## src/rtl/mips_pkg.sv

```systemverilog
// Shared opcode constants and enums for the dual-issue front end.
// Imported by the decoder and the scheduler top.
package mips_pkg;

    localparam logic [5:0] OP_RTYPE = 6'h00;
    localparam logic [5:0] OP_LW    = 6'h23;
    localparam logic [5:0] OP_SW    = 6'h2B;
    localparam logic [5:0] OP_BEQ   = 6'h04;
    localparam logic [5:0] OP_BNE   = 6'h05;
    localparam logic [5:0] OP_ADDI  = 6'h08;

    typedef enum logic {CLS_I, CLS_R} cls_e;

    typedef enum logic [1:0] {EMPTY, ISSUE, LU_STALL} state_e;

endpackage

```

## src/rtl/inst_decode_lite.sv

```systemverilog
// Minimal MIPS decode: issue class, branch flag, source mask and destination.
// Register 0 is dropped from both source mask and destination.
module inst_decode_lite
    import mips_pkg::*;
(
    input  logic [31:11] instr,
    output cls_e         cls,
    output logic         is_branch,
    output logic [31:0]  src,
    output logic [4:0]   dst,
    output logic         dst_vld
);

    logic [5:0] op;
    logic [4:0] rs;
    logic [4:0] rt;
    logic [4:0] rd;

    assign op = instr[31:26];
    assign rs = instr[25:21];
    assign rt = instr[20:16];
    assign rd = instr[15:11];

    always_comb begin
        cls       = (op == OP_RTYPE) ? CLS_R : CLS_I;
        is_branch = (op == OP_BEQ) || (op == OP_BNE);
        src       = '0;
        src[rs]   = 1'b1;
        if (op == OP_RTYPE || op == OP_SW || is_branch)
            src[rt] = 1'b1;
        src[0] = 1'b0;
        dst = '0;
        if (op == OP_RTYPE)
            dst = rd;
        else if (op == OP_LW || op == OP_ADDI)
            dst = rt;
        dst_vld = (dst != 5'd0);
    end

endmodule

```

## src/rtl/dual_issue_scheduler.sv

```systemverilog
// Pair queue between fetch and ID/EX issuing up to one I-class and one
// R-class instruction per cycle in program order.
module dual_issue_scheduler
    import mips_pkg::*;
#(
    parameter int QDEPTH = 4,
    parameter int DW     = 32,
    parameter int CW     = 16
) (
    input  logic                     clk,
    input  logic                     btnc_i,
    input  logic                     fetch_valid,
    input  logic [DW-1:0]            fetch_instr0,
    input  logic [DW-1:0]            fetch_instr1,
    input  logic [DW-1:0]            fetch_pc,
    output logic                     fetch_ready,
    input  logic                     flush,
    input  logic                     ex_memread_i,
    input  logic [4:0]               ex_rt_i,
    output logic                     issue_valid_i,
    output logic [DW-1:0]            issue_instr_i,
    output logic [DW-1:0]            issue_pc_i,
    output logic                     issue_valid_r,
    output logic [DW-1:0]            issue_instr_r,
    output logic [DW-1:0]            issue_pc_r,
    output logic [$clog2(QDEPTH):0]  q_count,
    output logic [CW-1:0]            pair_cnt
);

    localparam int PW = $clog2(QDEPTH);
    localparam logic [PW:0] RDY_MAX = (PW+1)'(QDEPTH - 2);

    logic [DW-1:0] q_instr [QDEPTH];
    logic [DW-1:0] q_pc    [QDEPTH];
    logic [PW-1:0] rd_ptr, wr_ptr, n_ptr;
    logic [PW:0]   count, count_nxt, pops;
    state_e        state, state_nxt;

    logic [DW-1:0] h_instr, n_instr, h_pc, n_pc;
    cls_e          h_cls, n_cls;
    logic          h_br, n_is_branch_unused;
    logic [31:0]   h_src, n_src;
    logic [4:0]    h_dst, n_dst;
    logic          h_dst_vld, n_dst_vld;

    logic push, lu_h, lu_n, conflict, pop_h, pop_n;
    logic set_i, set_r;
    logic [DW-1:0] nxt_instr_i, nxt_pc_i, nxt_instr_r, nxt_pc_r;

    assign n_ptr   = rd_ptr + 1'b1;
    assign h_instr = q_instr[rd_ptr];
    assign n_instr = q_instr[n_ptr];
    assign h_pc    = q_pc[rd_ptr];
    assign n_pc    = q_pc[n_ptr];

    inst_decode_lite u_dec_h (
        .instr     (h_instr[31:11]),
        .cls       (h_cls),
        .is_branch (h_br),
        .src       (h_src),
        .dst       (h_dst),
        .dst_vld   (h_dst_vld)
    );

    inst_decode_lite u_dec_n (
        .instr     (n_instr[31:11]),
        .cls       (n_cls),
        .is_branch (n_is_branch_unused),
        .src       (n_src),
        .dst       (n_dst),
        .dst_vld   (n_dst_vld)
    );

    assign q_count     = count;
    assign fetch_ready = (count <= RDY_MAX);
    assign push        = fetch_valid && fetch_ready && !flush;

    assign lu_h = ex_memread_i && (ex_rt_i != 5'd0) && h_src[ex_rt_i];
    assign lu_n = ex_memread_i && (ex_rt_i != 5'd0) && n_src[ex_rt_i];
    assign conflict = h_dst_vld &&
                      (n_src[h_dst] || (n_dst_vld && n_dst == h_dst));

    assign pop_h = (count != '0) && !lu_h;
    assign pop_n = pop_h && (count >= (PW+1)'(2)) && (n_cls != h_cls)
                   && !h_br && !conflict && !lu_n;

    assign pops = (PW+1)'(pop_h) + (PW+1)'(pop_n);
    assign count_nxt = flush ? '0 :
                       count + (push ? (PW+1)'(2) : '0) - pops;

    // NOPs leave the queue like real instructions but never raise a valid.
    always_comb begin
        set_i       = 1'b0;
        set_r       = 1'b0;
        nxt_instr_i = h_instr;
        nxt_pc_i    = h_pc;
        nxt_instr_r = h_instr;
        nxt_pc_r    = h_pc;
        if (pop_h && h_instr != '0) begin
            if (h_cls == CLS_R) set_r = 1'b1;
            else                set_i = 1'b1;
        end
        if (pop_n && n_instr != '0) begin
            if (n_cls == CLS_R) begin
                set_r       = 1'b1;
                nxt_instr_r = n_instr;
                nxt_pc_r    = n_pc;
            end else begin
                set_i       = 1'b1;
                nxt_instr_i = n_instr;
                nxt_pc_i    = n_pc;
            end
        end
    end

    always_comb begin
        state_nxt = state;
        unique case (state)
            EMPTY:    if (push) state_nxt = ISSUE;
            ISSUE:    if (count_nxt == '0) state_nxt = EMPTY;
                      else if (count != '0 && lu_h) state_nxt = LU_STALL;
            LU_STALL: state_nxt = (count_nxt == '0) ? EMPTY : ISSUE;
            default:  state_nxt = EMPTY;
        endcase
        if (flush) state_nxt = EMPTY;
    end

    always_ff @(posedge clk) begin
        if (push) begin
            q_instr[wr_ptr] <= fetch_instr0;
            q_instr[wr_ptr + 1'b1] <= fetch_instr1;
            q_pc[wr_ptr] <= fetch_pc;
            q_pc[wr_ptr + 1'b1] <= fetch_pc + DW'(4);
        end
    end

    always_ff @(posedge clk or negedge btnc_i) begin
        if (!btnc_i) begin
            state         <= EMPTY;
            rd_ptr        <= '0;
            wr_ptr        <= '0;
            count         <= '0;
            issue_valid_i <= 1'b0;
            issue_instr_i <= '0;
            issue_pc_i    <= '0;
            issue_valid_r <= 1'b0;
            issue_instr_r <= '0;
            issue_pc_r    <= '0;
            pair_cnt      <= '0;
        end else begin
            state <= state_nxt;
            count <= count_nxt;
            if (flush) begin
                rd_ptr        <= wr_ptr;
                issue_valid_i <= 1'b0;
                issue_valid_r <= 1'b0;
            end else begin
                rd_ptr        <= rd_ptr + PW'(pops);
                issue_valid_i <= set_i;
                issue_valid_r <= set_r;
                if (push) wr_ptr <= wr_ptr + PW'(2);
                if (set_i) begin
                    issue_instr_i <= nxt_instr_i;
                    issue_pc_i    <= nxt_pc_i;
                end
                if (set_r) begin
                    issue_instr_r <= nxt_instr_r;
                    issue_pc_r    <= nxt_pc_r;
                end
                if (set_i && set_r && pair_cnt != '1)
                    pair_cnt <= pair_cnt + 1'b1;
            end
        end
    end

endmodule

```

## config.mk

```make
export PLATFORM = asap7
export DESIGN_NAME = dual_issue_scheduler
export DESIGN_NICKNAME = d
export VERILOG_FILES = /design/src/rtl/mips_pkg.sv /design/src/rtl/inst_decode_lite.sv /design/src/rtl/dual_issue_scheduler.sv
export SDC_FILE = /design/constraint.sdc
export NUM_CORES = 1
export LEC_CHECK = 0
export ABC_AREA = 1
export BUFFER_PORTS_ARGS = -buffer_cell BUFx2_ASAP7_75t_R
export CORE_MARGIN = 0.75
export CORE_UTILIZATION = 60
export CORNER = WC
export CTS_BUF_LIST = BUFx4_ASAP7_75t_R BUFx8_ASAP7_75t_R BUFx16f_ASAP7_75t_R
export DETAILED_ROUTE_END_ITERATION = 10
export GPL_TIMING_DRIVEN = 0
export PLACE_DENSITY = 0.89
export SETUP_SLACK_MARGIN = 50.0
export SLEW_MARGIN = 20
export SYNTH_ARGS = -nofsm -noshare
export SYNTH_HDL_FRONTEND = slang
export SYNTH_SLANG_ARGS = --single-unit
```

## constraint.sdc

```tcl
# times in ps, capacitances in fF
create_clock -name clk -period 2820 [get_ports clk]
set_input_delay 423 -clock clk [delete_from_list [all_inputs] [get_ports clk]]
set_output_delay 423 -clock clk [all_outputs]
set_load 2 [all_outputs]
```

==> Yosys cells after proc, flatten, opt, wreduce, memory -nomap -nowiden <==
Memories as Yosys holds them, arrays and structs flattened.
Cells that the tools add are included.
{ "classes": {"addsub": 9, "n_lt_le_gt_ge": 12, "eq_ne": 13, "mux": 45, "bitwise_logic": 3, "n_reduce_logical": 47} }
{ "op_table": {"columns": ["cell", "count"], "rows": [
  ["two-way mux 32 bit", 10],
  ["OR 32 bit", 2],
  ["nonzero test 32 bit", 2],
  ["< comparator 5 x 6 -> 1 bit (second input constant)", 6],
  ["adder 32 x 3 -> 32 bit (second input constant)", 1],
  ["equality test 6 x 3 -> 1 bit (second input constant)", 4],
  ["equality test 6 bit (second input constant)", 4],
  ["logical AND 1 bit", 21],
  ["two-way mux 1 bit", 21],
  ["demux 1 bit (select 5 bit)", 4],
  [">= comparator 5 x 1 -> 1 bit (second input constant)", 4],
  ["two-way mux 5 bit", 4],
  ["adder 16 x 1 -> 16 bit (second input constant)", 1],
  ["!= test 16 bit (second input constant)", 1],
  ["binary-select mux 1 bit (select 5 bit)", 3],
  ["nonzero test 5 bit", 3],
  ["equality test 6 x 4 -> 1 bit (second input constant)", 2],
  ["zero test 6 bit", 2],
  ["logical OR 1 bit", 9],
  ["AND reduction 2 bit", 4],
  ["equality test 5 bit", 1],
  ["zero test 1 bit", 5],
  ["adder 2 x 1 -> 2 bit (second input constant)", 2],
  ["two-way mux 2 bit", 2],
  ["11 further kinds", 11]
]} }
{ "word_totals": {"reg_bits": 153, "ram_bits": 256, "mem_count": 2} }
{ "mem_list": {"columns": ["name", "depth", "word_bits", "rd", "rd_clocked_by_memory_dff", "wr", "line_no", "text"], "rows": [
  ["q_instr", 4, 32, 2, 0, 2, "dual_issue_scheduler.sv:33", "logic [DW-1:0] q_instr [QDEPTH];"],
  ["q_pc", 4, 32, 2, 0, 2, "dual_issue_scheduler.sv:34", "logic [DW-1:0] q_pc [QDEPTH];"]
]} }

==> Logic depth before layout (Yosys ltp) <==
Gate-level depths: netlist (run 1).
An unclocked memory read counts as a cell.
{ "logic_depth": {"ltp_word": 22, "ltp_mapped": 27, "mapped_depth_nobuf": 24} }

==> Cells and area by module <==
From an unflattened synthesis (run 1), not the netlist that was laid out.
{ "hier_totals": {"hier_cells": 3336, "hier_area_um2": 394.185} }
{ "by_module_without_submodules": {"columns": ["module", "instances", "cells_each", "area_per_inst_um2"], "rows": [
  ["dual_issue_scheduler", 1, 3042, 366.308],
  ["inst_decode_lite", 2, 147, 13.938]
]} }

==> Worst setup path before layout (run 1) <==
Ideal clock, no wire load.
{ "synth_timing": {"kind": "input port to flip-flop", "startpoint": "in ex_rt_i[1]", "endpoint": "reg count[1] (netlist: q_count[1])", "setup_time_ps": 35.5, "arrival_ps": 1081.5, "path_slack_ps": 1703.0, "cell_stages": 17, "n_path_buf": 1, "path_cell_list": "BUFx3 NOR2x1 AND3x1 NOR2x1 NAND2x1 AOI21x1 OAI21x1 OAI21x1 OAI21x1 AOI21x1 NAND2x1 NOR2x1 NAND2x1 NOR2x2 FAx1 NAND2x1 AND3x1"} }
{ "synth_via": {"elab_chain_len": 13, "elab_cells_between_ends": 19, "classes_between": "add/sub (2); mux (5); reduce/logical (12)"} }
{ "synth_lines": {"columns": ["item", "line_no", "text"], "rows": [
  ["start, declared", "dual_issue_scheduler.sv:19", "input logic [4:0] ex_rt_i,"],
  ["binary-select mux 1 bit (select 5 bit) / nonzero test 5 bit (equally long branches)", "dual_issue_scheduler.sv:78, dual_issue_scheduler.sv:79", null],
  ["two-way mux 1 bit (not written as such) / logical AND 1 bit (equally long branches)", "dual_issue_scheduler.sv:78, dual_issue_scheduler.sv:79", null],
  ["logical AND 1 bit", "dual_issue_scheduler.sv:78", "assign lu_h = ex_memread_i && (ex_rt_i != 5'd0) && h_src[ex_rt_i];"],
  ["zero test 1 bit", "dual_issue_scheduler.sv:83", "assign pop_h = (count != '0) && !lu_h;"],
  ["logical AND 1 bit", "dual_issue_scheduler.sv:83", null],
  ["logical AND 1 bit (2 in a row)", "dual_issue_scheduler.sv:84", "assign pop_n = pop_h && (count >= (PW+1)'(2)) && (n_cls != h_cls)"],
  ["logical AND 1 bit (3 in a row)", "dual_issue_scheduler.sv:85", "&& !h_br && !conflict && !lu_n;"],
  ["adder 1 x 1 -> 2 bit (*)", "dual_issue_scheduler.sv:87", "assign pops = (PW+1)'(pop_h) + (PW+1)'(pop_n);"],
  ["subtractor 3 x 2 -> 3 bit (*)", "dual_issue_scheduler.sv:89", "count + (push ? (PW+1)'(2) : '0) - pops;"],
  ["two-way mux 3 bit (*)", "dual_issue_scheduler.sv:88", "assign count_nxt = flush ? '0 :"],
  ["via count_nxt[1]", "dual_issue_scheduler.sv:36", "logic [PW:0] count, count_nxt, pops;"],
  ["end signal, assigned", "dual_issue_scheduler.sv:152", "count <= count_nxt;"],
  ["end, declared", "dual_issue_scheduler.sv:36", null]
]} }
The timed path passes the listed nets; every way through them passes the cells marked *. The select of a mux whose other input is x is not followed.
A chain may end at the register's enable or synchronous reset.

==> Worst setup path after layout (run 1) <==
{ "layout_timing": {"startpoint": "in ex_rt_i[0]", "endpoint": "reg issue_instr_r[30]"} }
{ "layout_via": {"elab_chain_len": 13, "elab_cells_between_ends": 23, "classes_between": "mux (8); reduce/logical (15)"} }
{ "layout_lines": {"columns": ["item", "line_no", "text"], "rows": [
  ["binary-select mux 1 bit (select 5 bit) / nonzero test 5 bit (equally long branches)", "dual_issue_scheduler.sv:78, dual_issue_scheduler.sv:79", null],
  ["two-way mux 1 bit (not written as such) / logical AND 1 bit (equally long branches)", "dual_issue_scheduler.sv:78, dual_issue_scheduler.sv:79", null],
  ["logical AND 1 bit", "dual_issue_scheduler.sv:78", null],
  ["zero test 1 bit", "dual_issue_scheduler.sv:83", null],
  ["logical AND 1 bit", "dual_issue_scheduler.sv:83", null],
  ["logical AND 1 bit (2 in a row)", "dual_issue_scheduler.sv:84", null],
  ["logical AND 1 bit (3 in a row)", "dual_issue_scheduler.sv:85", null],
  ["logical AND 1 bit", "dual_issue_scheduler.sv:103", "if (pop_n && n_instr != '0) begin"],
  ["two-way mux 1 bit", "dual_issue_scheduler.sv:103", null],
  ["AND reduction 2 bit (no line)", null, null],
  ["end signal, assigned", "dual_issue_scheduler.sv:167", "issue_instr_r <= nxt_instr_r;"],
  ["end, declared", "dual_issue_scheduler.sv:24", "output logic [DW-1:0] issue_instr_r,"]
]} }
Several ways; a longest one is shown, not always the timed one. The select of a mux whose other input is x is not followed.

==> results_tabular.tex, run 1 <==
\begin{tabular}{lr}
\hline
Metric & Value \\
\hline
\multicolumn{2}{l}{\textbf{STA}} \\
Slew of the pin with the lowest slew margin & about 190 ps \\
Worst clock skew & slightly above 20 ps \\
Worst setup slack after layout & $\sim$1600 ps \\
Highest Clock Rate & between 800 and 900 MHz \\
Setup TNS & 0 ps \\
Final worst path period share & 0.433 \\
RSZ-0062 raised after global routing & false \\
Setup-failing EPs final & 0 \\
Final-report max-slew violation count & 0 \\
Worst rel slew slack & 0.398 \\
WHS & slightly below 80 ps \\
Number of hold violations in the final report & 0 \\
Min Tclk post-route & approximately 1200 ps \\
\multicolumn{2}{l}{\textbf{Synth}} \\
Fraction of synthesis flops using an asynchronous set or reset pin & 0.376 \\
Instance count of the mapped netlist & about 3300 \\
Part of the Yosys area used for sequential elements & 0.334 \\
Synthesis warning total & 1 \\
Count of different cell masters after synthesis & 46 \\
Total standard cell area after synthesis & roughly 390 um\^{}2 \\
Number of storage elements in the synthesis netlist & around 400 \\
Main flop type after synthesis & DFFHQNx1 \\
Mean Syn Cell Area & $\sim$0.12 um\^{}2 \\
\multicolumn{2}{l}{\textbf{Final layout}} \\
Area taken by multi-input logic gates & 224 um\^{}2 \\
Synth-to-Final Area Change & 11.1\% \\
Number of inserted filler cells in the final layout & about 3300 \\
Proportion of layout cells with a drive suffix above 1 & 0.204 \\
Nets & roughly 3800 \\
Most frequent standard cell in the layout excluding fill and tap cells & NOR2x1 \\
Storage cell area & approximately 130 um\^{}2 \\
Most frequent cells in the layout & NOR2x1 (461), INVx1 (446), BUFx2 (411) \\
Number of diodes & 0 \\
\multicolumn{2}{l}{\textbf{Pwr}} \\
Static leakage & 4520 nW \\
Power density over the cells & 2430 nW/um\^{}2 \\
Power share of the clock group & 0.097 \\
Switch Pwr & 0.000509 W \\
Switching share of total power & 0.481 \\
Peak supply drop & 0.000840 V \\
Sequential power share & 0.263 \\
Logic gate share of total power & 0.640 \\
P\_int & roughly 0.00055 W \\
\multicolumn{2}{l}{\textbf{Flow run}} \\
Max-capacitance violation count & 0 \\
\multicolumn{2}{l}{\textbf{Clock tree}} \\
Max H-tree Level & 1 \\
Inserted Clock Buffers & 24 \\
Clock tree from TritonCTS & done \\
Buffer cell driving the clock tree root & BUFx8 \\
Later-pin clock latency in the skew report & between 100 and 150 ps \\
Clock-pin transition on the worst setup and hold timing paths & $\sim$25 ps \\
Maximum number of buffers from clock root to sink & 3 \\
Post-cts sizing count & 0 \\
Number of clock sinks & between 400 and 500 \\
Setup Fix Bufs, Post-CTS & 0 \\
Post-CTS Hold Buffers & 0 \\
\multicolumn{2}{l}{\textbf{Drt}} \\
First drt pass iteration count & 6 \\
Overall via count from detail\_route & $\sim$32000 \\
Via/cell ratio & approximately 8.0 \\
Iteration-0 DRC Markers & approximately 780 \\
DRC & 0 \\
Total length of routed wires & roughly 11 mm \\
Post-detailed-route wirelength per cell & between 2 and 3 um \\
Antenna Nets Post-Route & 0 \\
\multicolumn{2}{l}{\textbf{Global routing}} \\
Tot GR Track Use & 0.172 \\
First-pass GRT wire length & 15.7 mm \\
Vias in the first global route & 27553 \\
Maximum number of pins on one net before global-route repair & between 50 and 60 \\
Total overflow reported by the global router & 0 \\
\multicolumn{2}{l}{\textbf{Setup path}} \\
Critical Path RT & 2922 ps \\
CP Max Fanout & 10 \\
Crit path capture type & register \\
Crit path launch type & input pin \\
Start-to-end type of the worst setup path & in -> reg \\
Data arrival time at the worst-slack endpoint & $\sim$1300 ps \\
\multicolumn{2}{l}{\textbf{Place}} \\
Placer Congestion & roughly 0.65 \\
Port Buf Inserts & 252 \\
Worst Setup Slack post-DPL & roughly 1500 ps \\
Detailed Place HPWL & 8.46 mm \\
\multicolumn{2}{l}{\textbf{Floorplan}} \\
Standard-cell row count & 94 \\
Total die area & 733 um\^{}2 \\
Initial Utilization & 0.605 \\
Die X & about 27 um \\
Boundary Pins & 256 \\
Floorplan die height & about 27 um \\
Core area & between 600 and 700 um\^{}2 \\
\multicolumn{2}{l}{\textbf{Outcome}} \\
Outcome & complete, no violations \\
\multicolumn{2}{l}{\textbf{Hold path}} \\
Worst hold path type & reg -> reg \\
\hline
\end{tabular}
per-stage QoR:
step                cells  instance area [um^2]  total power (W)   util
global route         3961                   436          0.00109  0.672
CTS                  3961                   436          0.00105  0.672
finish               3961                   436          0.00106  0.672
global placement     3914                   424         0.000937  0.654
detailed placement   3917                   426         0.000946  0.656
floorplan            3426                   399         0.000819      -
logic make-up after synthesis:
kind of cell	after synthesis	share of synthesized area
other	1	0.000111
AND/OR/NAND/NOR	1171	0.278
flip-flops	404	0.334
adder cells (fa/ha/maj)	1	0.000520
buffers and inverters	666	0.0954
XOR/XNOR	44	0.0180
AO/OA/AOI/OAI	988	0.273
registers in the layout, indices dropped and copies added (netlist names), 2 cells and up:
signal and cells:
issue_instr_r 32, q_pc 124, q_instr 128, issue_instr_i 32, issue_pc_i 32, q_count 3
pair_cnt 16, rd_ptr 2, issue_pc_r 32
synth_stat cells (all sizes together) (2+ instances only):
| cell type | n | share of area |
|---|---|---|
| OR2 | 4 | 0.00089 |
| DFFHQN | 252 | 0.19 |
| AND4 | 12 | 0.0031 |
| AOI21 | 183 | 0.054 |
| OR3 | 7 | 0.0016 |
| AO21 | 353 | 0.079 |
| NOR2 | 482 | 0.11 |
| AO221 | 25 | 0.0093 |
| OR5 | 2 | 0.00059 |
| AO22 | 4 | 0.0013 |
| NOR3 | 6 | 0.0028 |
| INV | 454 | 0.051 |
| XNOR2 | 9 | 0.0037 |
| AND3 | 154 | 0.034 |
| AND2 | 56 | 0.012 |
| BUF | 212 | 0.044 |
| OAI22 | 15 | 0.0056 |
| AOI211 | 2 | 0.00089 |
| NAND3 | 53 | 0.023 |
| OAI21 | 240 | 0.071 |
| OA211 | 44 | 0.013 |
| NAND2 | 386 | 0.087 |
| XOR2 | 35 | 0.014 |
| AO32 | 35 | 0.010 |
| AND5 | 8 | 0.0024 |
| DFFASRHQN | 152 | 0.15 |
| AOI221 | 20 | 0.010 |
| OA21 | 62 | 0.016 |
| AOI22 | 4 | 0.0015 |
path summary, 6_finish.rpt:
| path | startpoint | endpoint | slack [ps] | depth (start not counted) |
|---|---|---|---|---|
| min in group asynchronous | btnc_i | issue_pc_i[16] | 314 | 2 |
| worst min register to register | q_pc[3][2] | q_pc[3][2] | 79 | 1 |
| max in group asynchronous | btnc_i | issue_instr_i[18] | 2386 | 3 |
| worst min-delay path | q_pc[3][2] | q_pc[3][2] | 79 | 1 |
| worst max register to register | rd_ptr[0] | issue_instr_r[30] | 1635 | 21 |
| worst max-delay path | ex_rt_i[0] | issue_instr_r[30] | 1600 | 18 |
power by group through the flow:
| stage | clock (W) | combinational, W | sequential [W] |
|---|---|---|---|
| after global routing | 0.000105 | 0.000700 | 0.000282 |
| after CTS | 0.000102 | 0.000666 | 0.000278 |
| after floorplan | 0 | 0.000542 | 0.000277 |
| after global placement | 0 | 0.000656 | 0.000281 |
| final | 0.000103 | 0.000678 | 0.000279 |
| after detailed placement | 0 | 0.000664 | 0.000282 |
routing by layer:
layer	vias to the layer above	wire [um]	GRT usage
M7	-	0	0
M6	0	3	0
M5	4	324	0.0305
M4	338	2140	0.0699
M3	3195	4940	0.333
M2	16720	3350	0.411
M1	11374	-	-
final cells by class:
type,count,area share
flip-flops and latches,404,0.301
plain buffers,212,0.0397
clock inverters,10,0.00348
tie cells,152,0.0153
clock buffers,34,0.0203
well taps,236,0.0158
inverters,454,0.0462
repair buffers,255,0.0451
multi-input cells,2204,0.513
worst max-delay path, stage by stage:
cell	delay, ps
BUFx2	38
INVx1	46
NOR2x1	66
AND3x1	61
NOR2x1	30
NAND2x1	51
AOI21x1	30
OAI21x1	23
OAI21x1	25
OAI21x1	22
AOI21x1	40
INVx1	57
OR3x1	60
OAI21x1	49
NAND2x1	75
BUFx2	82
BUFx2	83
AND2x2	48
Power figures use the tool's default switching activity.
==> inputs of run 2 (changes only) <==
ABC_AREA = 0   (was 1)
CORE_UTILIZATION = 55   (was 60)
PLACE_DENSITY = 0.86   (was 0.89)
clock period = 1020 ps   (was 2820 ps; I/O delays follow)
==> run 2 against run 1 <==
Net effect: the flow now finishes with violations (negative setup slack); critical endpoint is now issue_instr_r[7]; global-route usage rose by 0.65 points; area after synthesis fell by 1.4%; clock power rose to 2.7 times the previous value; synthesized cell count shrank 3.9%; utilization decreased by 1.2 points; non-clock buffer count up 197; count of clock-buffer cells in the layout decreased by 5.
==> results_tabular.tex, run 2 <==
\begin{tabular}{lr}
\hline
Metric & Value \\
\hline
\multicolumn{2}{l}{\textbf{Pwr}} \\
Final Total Pwr & 0.00300 W (+180\%) \\
Power density over the cells & 6550 nW/um\^{}2 (+170\%) \\
Peak supply drop & 0.00284 V (+240\%) \\
Static leakage & 5590 nW (+24\%) \\
\multicolumn{2}{l}{\textbf{Drt}} \\
Total length of routed wires & 12.4 mm (+16\%) \\
M3 routed wirelength & 5.69 mm (+15\%) \\
M4 routed wirelength & 2.60 mm (+21\%) \\
Antenna Nets Post-Route & 0 (unchanged) \\
Overall via count from detail\_route & 34409 (+8.8\%) \\
Via/cell ratio & 8.67 (+8.5\%) \\
First drt pass iteration count & 6 (unchanged) \\
DRC & 0 (unchanged) \\
Post-detailed-route wirelength per cell & 3.13 um (+15\%) \\
Iteration-0 DRC Markers & 1069 (+37\%) \\
M2 wire length & 3.57 mm (+6.3\%) \\
\multicolumn{2}{l}{\textbf{Final layout}} \\
Most frequent standard cell in the layout excluding fill and tap cells & BUFx2 \\
Largest registers & q\_instr x128, q\_pc x124 \\
Number of inserted filler cells in the final layout & 3150 (-4.9\%) \\
Synth-to-Final Area Change & 18.3\% \\
Number of flip-flops in the largest register & 128 (unchanged) \\
Final Util & 0.660 (-0.0120) \\
Number of diodes & 0 (unchanged) \\
Register name with the most flops & q\_instr \\
Final design area excluding fillers & 458 um\^{}2 (+5.0\%) \\
Most frequent cells in the layout & BUFx2 (446), AO21x1 (404), INVx1 (350) \\
Proportion of layout cells with a drive suffix above 1 & 0.384 (+0.180) \\
Nets & 3817 (+0.079\%) \\
\multicolumn{2}{l}{\textbf{Clock tree}} \\
Clock-pin transition on the worst setup and hold timing paths & 29 ps (+4 ps) \\
Maximum number of buffers from clock root to sink & 3 (unchanged) \\
Inserted Clock Buffers & 24 (unchanged) \\
Post-CTS Hold Buffers & 0 (unchanged) \\
Later-pin clock latency in the skew report & 147 ps (about the same) \\
Number of clock sinks & 404 (unchanged) \\
Clock tree from TritonCTS & done \\
Max H-tree Level & 1 (unchanged) \\
Buffer cell driving the clock tree root & BUFx8 \\
\multicolumn{2}{l}{\textbf{STA}} \\
Setup-failing EPs final & 123 (+123) \\
Final worst path period share & 1.04 \\
Worst rel slew slack & 0.590 (+0.192) \\
Highest Clock Rate & between 900 and 1000 MHz \\
Final-report max-slew violation count & 0 (unchanged) \\
RSZ-0062 raised after global routing & true \\
Worst clock skew & 18.4 ps (-1.71 ps) \\
Slew of the pin with the lowest slew margin & 131 ps (-61.3 ps) \\
Number of hold violations in the final report & 0 (unchanged) \\
Worst setup slack after layout & -41.2 ps (-1641 ps) \\
Min Tclk post-route & 1061 ps \\
\multicolumn{2}{l}{\textbf{Setup path}} \\
Crit path launch type & register \\
Start-to-end type of the worst setup path & reg -> reg \\
Critical Path RT & 1124 ps (-1798 ps) \\
Data arrival time at the worst-slack endpoint & 1165 ps (-157 ps) \\
Crit path capture type & register \\
CP Max Fanout & 10 (unchanged) \\
Logic depth of the worst register-to-register path & 23 (+9.5\%) \\
\multicolumn{2}{l}{\textbf{Synth}} \\
Mean Syn Cell Area & 0.123 um\^{}2 (+2.5\%) \\
Instance count of the mapped netlist & 3148 (-3.9\%) \\
List of most frequent post-synthesis cells & AO21x1 (406), INVx1 (353), NAND2x1 (270) \\
Number of storage elements in the synthesis netlist & 404 (unchanged) \\
Count of different cell masters after synthesis & 48 (+4.3\%) \\
Cell types occupying the most area after synthesis & DFFHQNx1 (19\%), DFFASRHQNx1 (15\%), AO21x1 (9.2\%), NAND2x1 (6.1\%), OA211x2 (5.9\%) \\
Top cell type's share of synthesized area & 0.190 (+0.00272) \\
Fraction of synthesis flops using an asynchronous set or reset pin & 0.376 (unchanged) \\
Most numerous cell in the Yosys netlist & AO21x1 \\
Cell type with the largest total area after synthesis & DFFHQNx1 \\
Synthesis warning total & 1 (unchanged) \\
Main flop type after synthesis & DFFHQNx1 \\
Total standard cell area after synthesis & 387 um\^{}2 (-1.4\%) \\
Part of the Yosys area used for sequential elements & 0.339 (+0.00485) \\
\multicolumn{2}{l}{\textbf{Global routing}} \\
Vias in the first global route & 28865 (+4.8\%) \\
Maximum number of pins on one net before global-route repair & 60 (+3.4\%) \\
First-pass GRT wire length & 17.4 mm (+11\%) \\
Tot GR Track Use & 0.179 (+0.00647) \\
Total overflow reported by the global router & 0 (unchanged) \\
\multicolumn{2}{l}{\textbf{Outcome}} \\
Failing checks & negative setup slack \\
Outcome & finished with violations \\
\multicolumn{2}{l}{\textbf{Floorplan}} \\
Die X & 28.0 um (+3.5\%) \\
Initial Utilization & 0.558 (-0.0472) \\
Standard-cell row count & 97 (+3.2\%) \\
Core area & 693 um\^{}2 (+6.9\%) \\
Floorplan die height & 28.0 um (+3.5\%) \\
Total die area & 785 um\^{}2 (+7.1\%) \\
Boundary Pins & 256 (unchanged) \\
\multicolumn{2}{l}{\textbf{Hold path}} \\
Worst hold path type & in -> async \\
\multicolumn{2}{l}{\textbf{Place}} \\
Port Buf Inserts & 253 (+0.40\%) \\
Placer Congestion & 0.668 (+3.6\%) \\
Area post-placement & 421 um\^{}2 (-1.2\%) \\
Detailed Place HPWL & 8.93 mm (+5.5\%) \\
\multicolumn{2}{l}{\textbf{Flow run}} \\
Max-capacitance violation count & 0 (unchanged) \\
\hline
\end{tabular}
==> run 2: cell types whose count changed in the layout (fill, tap and decap cells not counted), moves of 97 or more <==
cell     previous run  this run
OA21x2             62       186
AOI21x1           183        86
NAND2x1           381       260
OA211x2            44       195
AND2x2             56       162
OAI21x1           240        39
NOR2x1            461       158
==> run 2: cells by family after synthesis <==
kind of cell | synth area share
AND/OR/NAND/NOR | 0.228
other | 0.000113
flip-flops | 0.339
adder cells (fa/ha/maj) | 0.000528
buffers and inverters | 0.0964
XOR/XNOR | 0.0226
AO/OA/AOI/OAI | 0.314
==> run 2: area by class of cell <==
| cell class | instances | area, um^2 | share of cell area |
|---|---|---|---|
| buffer | 281 | 30.5 | 0.0666 |
| clock buffer | 29 | 8.06 | 0.0176 |
| clock inverter | 15 | 1.81 | 0.00395 |
| inverter | 356 | 15.8 | 0.0345 |
| multi-input combinational | 2108 | 220 | 0.480 |
| sequential | 404 | 131 | 0.286 |
| tap | 243 | 7.09 | 0.0155 |
| tie | 152 | 6.65 | 0.0145 |
| timing repair buffer | 383 | 36.9 | 0.0806 |
==> run 2: final timing paths <==
| path | from | endpoint | slack [ps] |
|---|---|---|---|
| worst max register to register | rd_ptr[0] | issue_instr_r[7] | -41 |
| worst min register to register | q_pc[1][2] | q_pc[1][2] | 79 |
| min in group clk | fetch_instr0[3] | q_instr[2][3] | 41 |
| worst min-delay path | btnc_i | issue_pc_r[18] | 13 |
| max in group asynchronous | btnc_i | issue_instr_i[23] | 846 |
| worst max-delay path | rd_ptr[0] | issue_instr_r[7] | -41 |
==> run 2: worst max-delay path: stages (launching register included) <==
cell and delay (ps):
DFFASRHQNx1 96, BUFx6f 40, BUFx12f 32, BUFx6f 33, BUFx3 47, OA211x2 65
NOR2x1 68, OR3x1 66, OR3x1 38, OA211x2 42, AOI211x1 16, OR3x1 52
AO33x2 62, OR4x1 61, BUFx6f 33, INVx6 16, BUFx3 28, BUFx6f 25
BUFx12f 26, NAND2x2 19, BUFx6f 41, BUFx12f 33, AO21x1 40, AOI21x1 20
==> run 2: layer usage <==
metal / share of wire / vias up / global-route usage
M6: 0.0012 / 4 / 0
M5: 0.045 / 22 / 0.0432
M2: 0.29 / 17846 / 0.407
M7: 0.00056 / - / 0
M1: - / 11765 / -
M3: 0.46 / 4170 / 0.351
M4: 0.21 / 602 / 0.0760
==> run 2: power breakdown <==
| part | switching, W | total, W | internal [W] |
|---|---|---|---|
| Sequential | 0.000125 | 0.000781 | 0.000655 |
| Clock | 0.000140 | 0.000278 | 0.000138 |
| Combinational | 0.00103 | 0.00194 | 0.000909 |
| Total | 0.00129 | 0.00300 | 0.00170 |
==> run 2: repair_timing <==
item                       CTS  global route
setup buffers               82            10
gates cloned                35             3
pin swaps                   85            44
setup endpoints to repair  150           151
gates resized for setup    345            47
==> run 2: stage by stage <==
step / setup TNS [ps] / hold WS [ps] / instances / setup WS (ps)
3_5_place_dp: -8072 / 78.6 / 3797 / -125
2_1_floorplan: -23.5 / 76.0 / 3299 / -23.5
6_report: -2074 / 12.8 / 3971 / -41.2
3_3_place_gp: -8091 / 78.4 / 3795 / -122
4_1_cts: -16.5 / 18.5 / 3958 / -12.8
5_1_grt: -2821 / 16.1 / 3971 / -47.7
